File: config.mk
export PLATFORM = asap7
export DESIGN_NAME = sort_slice_feeder
export DESIGN_NICKNAME = d
export VERILOG_FILES = /design/src/rtl/sort_pkg.sv /design/src/rtl/sort_slice_feeder_slice_select.sv /design/src/rtl/sort_slice_feeder.sv
export SDC_FILE = /design/constraint.sdc
export NUM_CORES = 1
export LEC_CHECK = 0
export BUFFER_PORTS_ARGS = -buffer_cell BUFx2_ASAP7_75t_R
export CORE_MARGIN = 2
export CORE_UTILIZATION = 51
export CORNER = BC
export CTS_BUF_LIST = BUFx2_ASAP7_75t_R
export DETAILED_ROUTE_END_ITERATION = 10
export PLACE_DENSITY = 0.74
export SLEW_MARGIN = 20
export SYNTH_ARGS = -nofsm -noshare
export SYNTH_HDL_FRONTEND = slang
export SYNTH_SLANG_ARGS = --single-unit
File: constraint.sdc
# times in ps, capacitances in fF
create_clock -name i_clk -period 475 [get_ports i_clk]
set_input_delay 71.25 -clock i_clk [delete_from_list [all_inputs] [get_ports i_clk]]
set_output_delay 71.25 -clock i_clk [all_outputs]
set_load 0.5 [all_outputs]
File: src/rtl/sort_pkg.sv
// -----------------------------------------------------------------------------
// sort_pkg
// Shared definitions for the min-sort datapath and its slice feeder.
//   M              : number of words per batch (slice width)
//   DATA_W         : word width (number of bit-planes per batch)
//   feeder_state_t : slice feeder FSM states (LOAD, EMIT)
//   slice_t        : one M-bit bit-plane
// -----------------------------------------------------------------------------
package sort_pkg;

   localparam int M      = 4;
   localparam int DATA_W = 16;

   typedef enum logic {
      LOAD = 1'b0,
      EMIT = 1'b1
   } feeder_state_t;

   typedef logic [M-1:0] slice_t;

endpackage

File: src/rtl/sort_slice_feeder_slice_select.sv
// -----------------------------------------------------------------------------
// slice_select
// Combinational bit-plane extractor: bit j of the plane is bit bit_idx of
// stored word j.
// Ports:
//   words   : M stored words of W bits each
//   bit_idx : plane index to extract
//   plane   : M-bit bit-plane
// -----------------------------------------------------------------------------
module slice_select #(
   parameter int M  = 4,
   parameter int W  = 16,
   parameter int BW = 4
) (
   input  logic [W-1:0]  words [M],
   input  logic [BW-1:0] bit_idx,
   output logic [M-1:0]  plane
);

   // NOTE: every always_comb output gets a default first so no path leaves it
   // unassigned, which is what would otherwise infer a latch.
   always_comb begin
      plane = '0;
      for (int j = 0; j < M; j++) begin
         plane[j] = words[j][bit_idx];
      end
   end

endmodule

File: src/rtl/sort_slice_feeder.sv
// -----------------------------------------------------------------------------
// sort_slice_feeder
// Bit-plane transposer feeding the min-sort slice chain. Buffers a batch of M
// W-bit words from a valid/ready stream, then emits W slices of M bits, MSB
// plane first. Loading and emitting never overlap (single buffer).
// Ports:
//   i_clk, i_rst             : clock, asynchronous active-high reset
//   i_s_valid/o_s_ready      : upstream word handshake
//   i_s_data                 : upstream word (first accepted word = slice bit 0)
//   o_m_valid/i_m_ready      : downstream slice handshake
//   o_m_slice                : bit-plane, bit j = bit o_m_bit_idx of word j
//   o_m_bit_idx              : plane index of current slice
//   o_m_last                 : current slice is plane 0 (end of batch)
//   o_busy                   : a batch is partially loaded or being emitted
// Configuration macro:
//   SORT_FEEDER_MAX_MODE_EN  : emit inverted planes so the core finds the max
// -----------------------------------------------------------------------------
module sort_slice_feeder #(
   parameter  int M  = sort_pkg::M,
   parameter  int W  = sort_pkg::DATA_W,
   localparam int BW = (W > 1) ? $clog2(W) : 1
) (
   input  logic          i_clk,
   input  logic          i_rst,
   input  logic          i_s_valid,
   output logic          o_s_ready,
   input  logic [W-1:0]  i_s_data,
   output logic          o_m_valid,
   input  logic          i_m_ready,
   output logic [M-1:0]  o_m_slice,
   output logic [BW-1:0] o_m_bit_idx,
   output logic          o_m_last,
   output logic          o_busy
);

   import sort_pkg::*;

   localparam int            CW     = (M > 1) ? $clog2(M) : 1;
   localparam logic [CW-1:0] LAST_W = CW'(M - 1);
   localparam logic [BW-1:0] TOP_B  = BW'(W - 1);

   feeder_state_t state, state_next;
   logic [CW-1:0] wcnt;
   logic [BW-1:0] bit_idx;
   logic [W-1:0]  words [M];
   logic [M-1:0]  plane;
   logic [M-1:0]  shown;
   logic          s_fire;
   logic          m_fire;

   assign s_fire = i_s_valid && o_s_ready;
   assign m_fire = o_m_valid && i_m_ready;

   // Next-state and handshake outputs.
   always_comb begin
      state_next = state;
      o_s_ready  = 1'b0;
      o_m_valid  = 1'b0;
      case (state)
         LOAD: begin
            o_s_ready = 1'b1;
            if (i_s_valid && wcnt == LAST_W) state_next = EMIT;
         end
         EMIT: begin
            o_m_valid = 1'b1;
            if (i_m_ready && bit_idx == '0) state_next = LOAD;
         end
         default: state_next = LOAD;
      endcase
   end

   // NOTE: sequential state uses non-blocking assignments so every register
   // samples the pre-edge values, independent of statement order.
   always_ff @(posedge i_clk or posedge i_rst) begin
      if (i_rst) begin
         state   <= LOAD;
         wcnt    <= '0;
         bit_idx <= '0;
      end else begin
         state <= state_next;
         if (s_fire) begin
            if (wcnt == LAST_W) begin
               wcnt    <= '0;
               bit_idx <= TOP_B;
            end else begin
               wcnt <= wcnt + 1'b1;
            end
         end
         if (m_fire && bit_idx != '0) bit_idx <= bit_idx - 1'b1;
      end
   end

   // NOTE: the word buffer has no reset; every entry is written before it is
   // read, and leaving it out keeps the storage a plain register array.
   always_ff @(posedge i_clk) begin
      if (s_fire) words[wcnt] <= i_s_data;
   end

   slice_select #(
      .M  (M),
      .W  (W),
      .BW (BW)
   ) u_slice_select (
      .words   (words),
      .bit_idx (bit_idx),
      .plane   (plane)
   );

`ifdef SORT_FEEDER_MAX_MODE_EN
   // Inverted planes turn the downstream minimum search into a maximum search.
   assign shown = ~plane;
`else
   assign shown = plane;
`endif

   // Slice-side outputs are forced to zero whenever no slice is offered.
   assign o_m_slice   = o_m_valid ? shown : '0;
   assign o_m_bit_idx = o_m_valid ? bit_idx : '0;
   assign o_m_last    = o_m_valid && (bit_idx == '0);
   assign o_busy      = (wcnt != '0) || (state == EMIT);

endmodule

==> results_dict.tcl <==
set metrics [dict create \
    worstMarginPinSlew_ps 215.7 \
    yosys.area_share.xor_xnor 0.006707 \
    seq_area_frac_synth 0.4457 \
    clk_latency_ps 47 \
    clock_skew_ps 4.239 \
    slew-limit-headroom 0.3260 \
    synth.avg_cell_area_sq_um 0.1314 \
    cp.required_ps 404 \
    drt_wl_total_um 840 \
    die_w_um 13.68 \
    synth_comb_area_leader "simple AND/OR/NAND/NOR gates" \
    clock_path_buffers 2 \
    worst_setup_path_start_kind "flip-flop" \
    synth_area_leaders "DFFHQNx1 39%, AO21x1 17%, NOR2x1 13%, AND2x2 6.6%, DFFASRHQNx1 5.5%" \
    leakage_nw 29.51 \
    drv_cap 0 \
    tritoncts "done" \
    wl_m4_um 56 \
    ys.flop_type "DFFHQNx1" \
    fin_util 0.5687 \
    start_util 0.5265 \
    hold_ws_ps 27.34 \
    synth-compound-area-share 0.2366 \
    root_buffer "BUFx2" \
    end_kind "output port" \
    die_height_um 13.68 \
    clock-sinks 71 \
    rows 35 \
    p_seq_frac 0.453 \
    multiInputGateArea_sq_um 23.91 \
    seq_area_sq_um 21.32 \
    layout-drive-gt1-share 0.2563 \
    dieArea_sq_um 187.2 \
    dpl.hpwl_um 608.1 \
    netlist_area_sq_um 47.82 \
    drc 0 \
    coreArea_sq_um 90.83 \
    yosysUniqueCellTypes 31 \
    routedWlPerCell_um 1.810 \
    post-route-min-period_ps 356.7 \
    syn_inst 364 \
    synthArstFlopShare 0.09859 \
    nFillCells 516 \
    synth_fa_ha_area_frac 0 \
    hold_buffers 0 \
    finalCritPeriodShare 0.7509 \
    postCtsSetupBuffers 0 \
    crit_arrival_ps 285 \
    synth_top_cells_by_count "94 x AO21x1, 73 x NOR2x1, 64 x DFFHQNx1" \
    switching_share 0.3510 \
    cts_resized 0 \
    grt_overflow 0 \
    ant_nets 0 \
    worstSetupPathType "reg -> out" \
    ys_warn_count 1 \
    slew_violations 0 \
    setup_tns_ps 0 \
    wl_m3_um 379 \
    setup_violations 0 \
    pwr-share-comb 0.442 \
    drt-initial-drc-count 129 \
    grt_setup_unrepaired "false" \
    synth.top_cell.area_share 0.3902 \
    fin_nets 409 \
    io-pin-count 32 \
    status "finished clean" \
    finalHoldViolations 0 \
    grt_pass1_vias 2781 \
    internal_power_uw 772.6 \
    htree_levels 3 \
    area_growth_syn_to_layout_pct 8.019 \
    pwr-share-clk 0.105 \
    numPortBuffers 31 \
    place_congestion 0.5549 \
    grt_max_degree 37 \
    p_switching_uw 417.8 \
    wirelength_m2_um 381 \
    grtUsageTotal 0.05566 \
    yosysMostFrequentCell "AO21x1" \
    power.density_nw_per_um2 23040 \
    synth-simple-area-share 0.2567 \
    ir_worst_vdd_uv 5455 \
    grt_pass1_wl_um 1393 \
    dr.pass1.iters 4 \
    max_freq_mhz 2804 \
    numCtsBuffers 9 \
    synth-seq-cells 71 \
    via_per_inst 6.397 \
    path_clk_slew_ps 28 \
    vias 2968 \
    hold_path_class "in -> async" \
    diodes 0 \
    critPathMaxFanout 16 \
    synth_top_cell_by_area "DFFHQNx1" \
]
-- layout make-up --
type	count	share of cell area
well taps	70	0.03951
clock buffers	10	0.01411
inverters	9	0.008750
flip-flops and latches	71	0.4126
multi-input cells	259	0.4629
clock inverters	6	0.01073
repair buffers	32	0.04544
tie cells	7	0.005927
-- power by group through the flow --
stage	Sequential [mW]	Clock [mW]	Combinational, mW
CTS	0.541	0.127	0.529
global placement	0.552	0	0.522
detailed placement	0.550	0	0.527
finish	0.539	0.125	0.526
global route	0.549	0.133	0.556
floorplan	0.512	0	0.500
-- critical path: stages, from the launching register on --
cell,delay (ps)
DFFASRHQNx1,84
INVx2,31
NOR2x1,33
AO222x2,41
OR3x1,22
NAND2x1,10
BUFx2,14
-- placed cells by master, fill, tap and decap left out, types with 6 or more instances in the layout --
| cell | n |
|---|---|
| AO21x1 | 94 |
| NOR2x1 | 73 |
| DFFHQNx1 | 64 |
| BUFx2 | 41 |
| AND2x2 | 36 |
| AND3x1 | 10 |
| NAND2x1 | 8 |
| OA21x2 | 7 |
| DFFASRHQNx1 | 7 |
| TIEHIx1 | 7 |
| INVx1 | 6 |
-- metal layers --
layer | vias to the layer above | share of wire | global-route usage
M1 | 1270 | - | -
M2 | 1548 | 0.45 | 0.1325
M3 | 131 | 0.45 | 0.1018
M4 | 19 | 0.067 | 0.02060
M5 | 0 | 0.026 | 0.01728
M6 | 0 | 0 | 0
M7 | - | 0 | 0
-- worst paths after layout --
check | start | endpoint | slack (ps) | cells past startpoint
setup / recovery | bit_idx[1] | o_m_slice[3] | 118 | 6
hold / removal | i_rst | wcnt[0] | 27 | 2
setup reg to reg | state | words[24] | 223 | 3
hold reg to reg | words[18] | words[18] | 49 | 2
max in group asynchronous | i_rst | bit_idx[2] | 434 | 2
min in group i_clk | i_s_data[13] | words[29] | 37 | 2
-- state kept, by name (all words and copies together) (netlist names) --
register	flops
words	64
state	1
bit_idx	4
wcnt	2
-- cells by family after synthesis --
| family | after synthesis |
|---|---|
| compound gates | 118 |
| xor+xnor | 2 |
| buf+inv | 33 |
| flops | 71 |
| other cells | 1 |
| simple gates | 139 |
-- stage by stage --
step / cells / instance area, sq um / power [mW] / worst slack [ps]
after floorplan: 370 / 48.08 / 1.012 / 238.1
after global placement: 448 / 50.37 / 1.073 / 176.4
after detailed placement: 448 / 50.37 / 1.076 / 174.6
after CTS: 464 / 51.66 / 1.196 / 119.4
after global routing: 464 / 51.66 / 1.238 / 105.2
final: 464 / 51.66 / 1.190 / 118.3
Note: power is estimated with default switching activity, not from simulation.
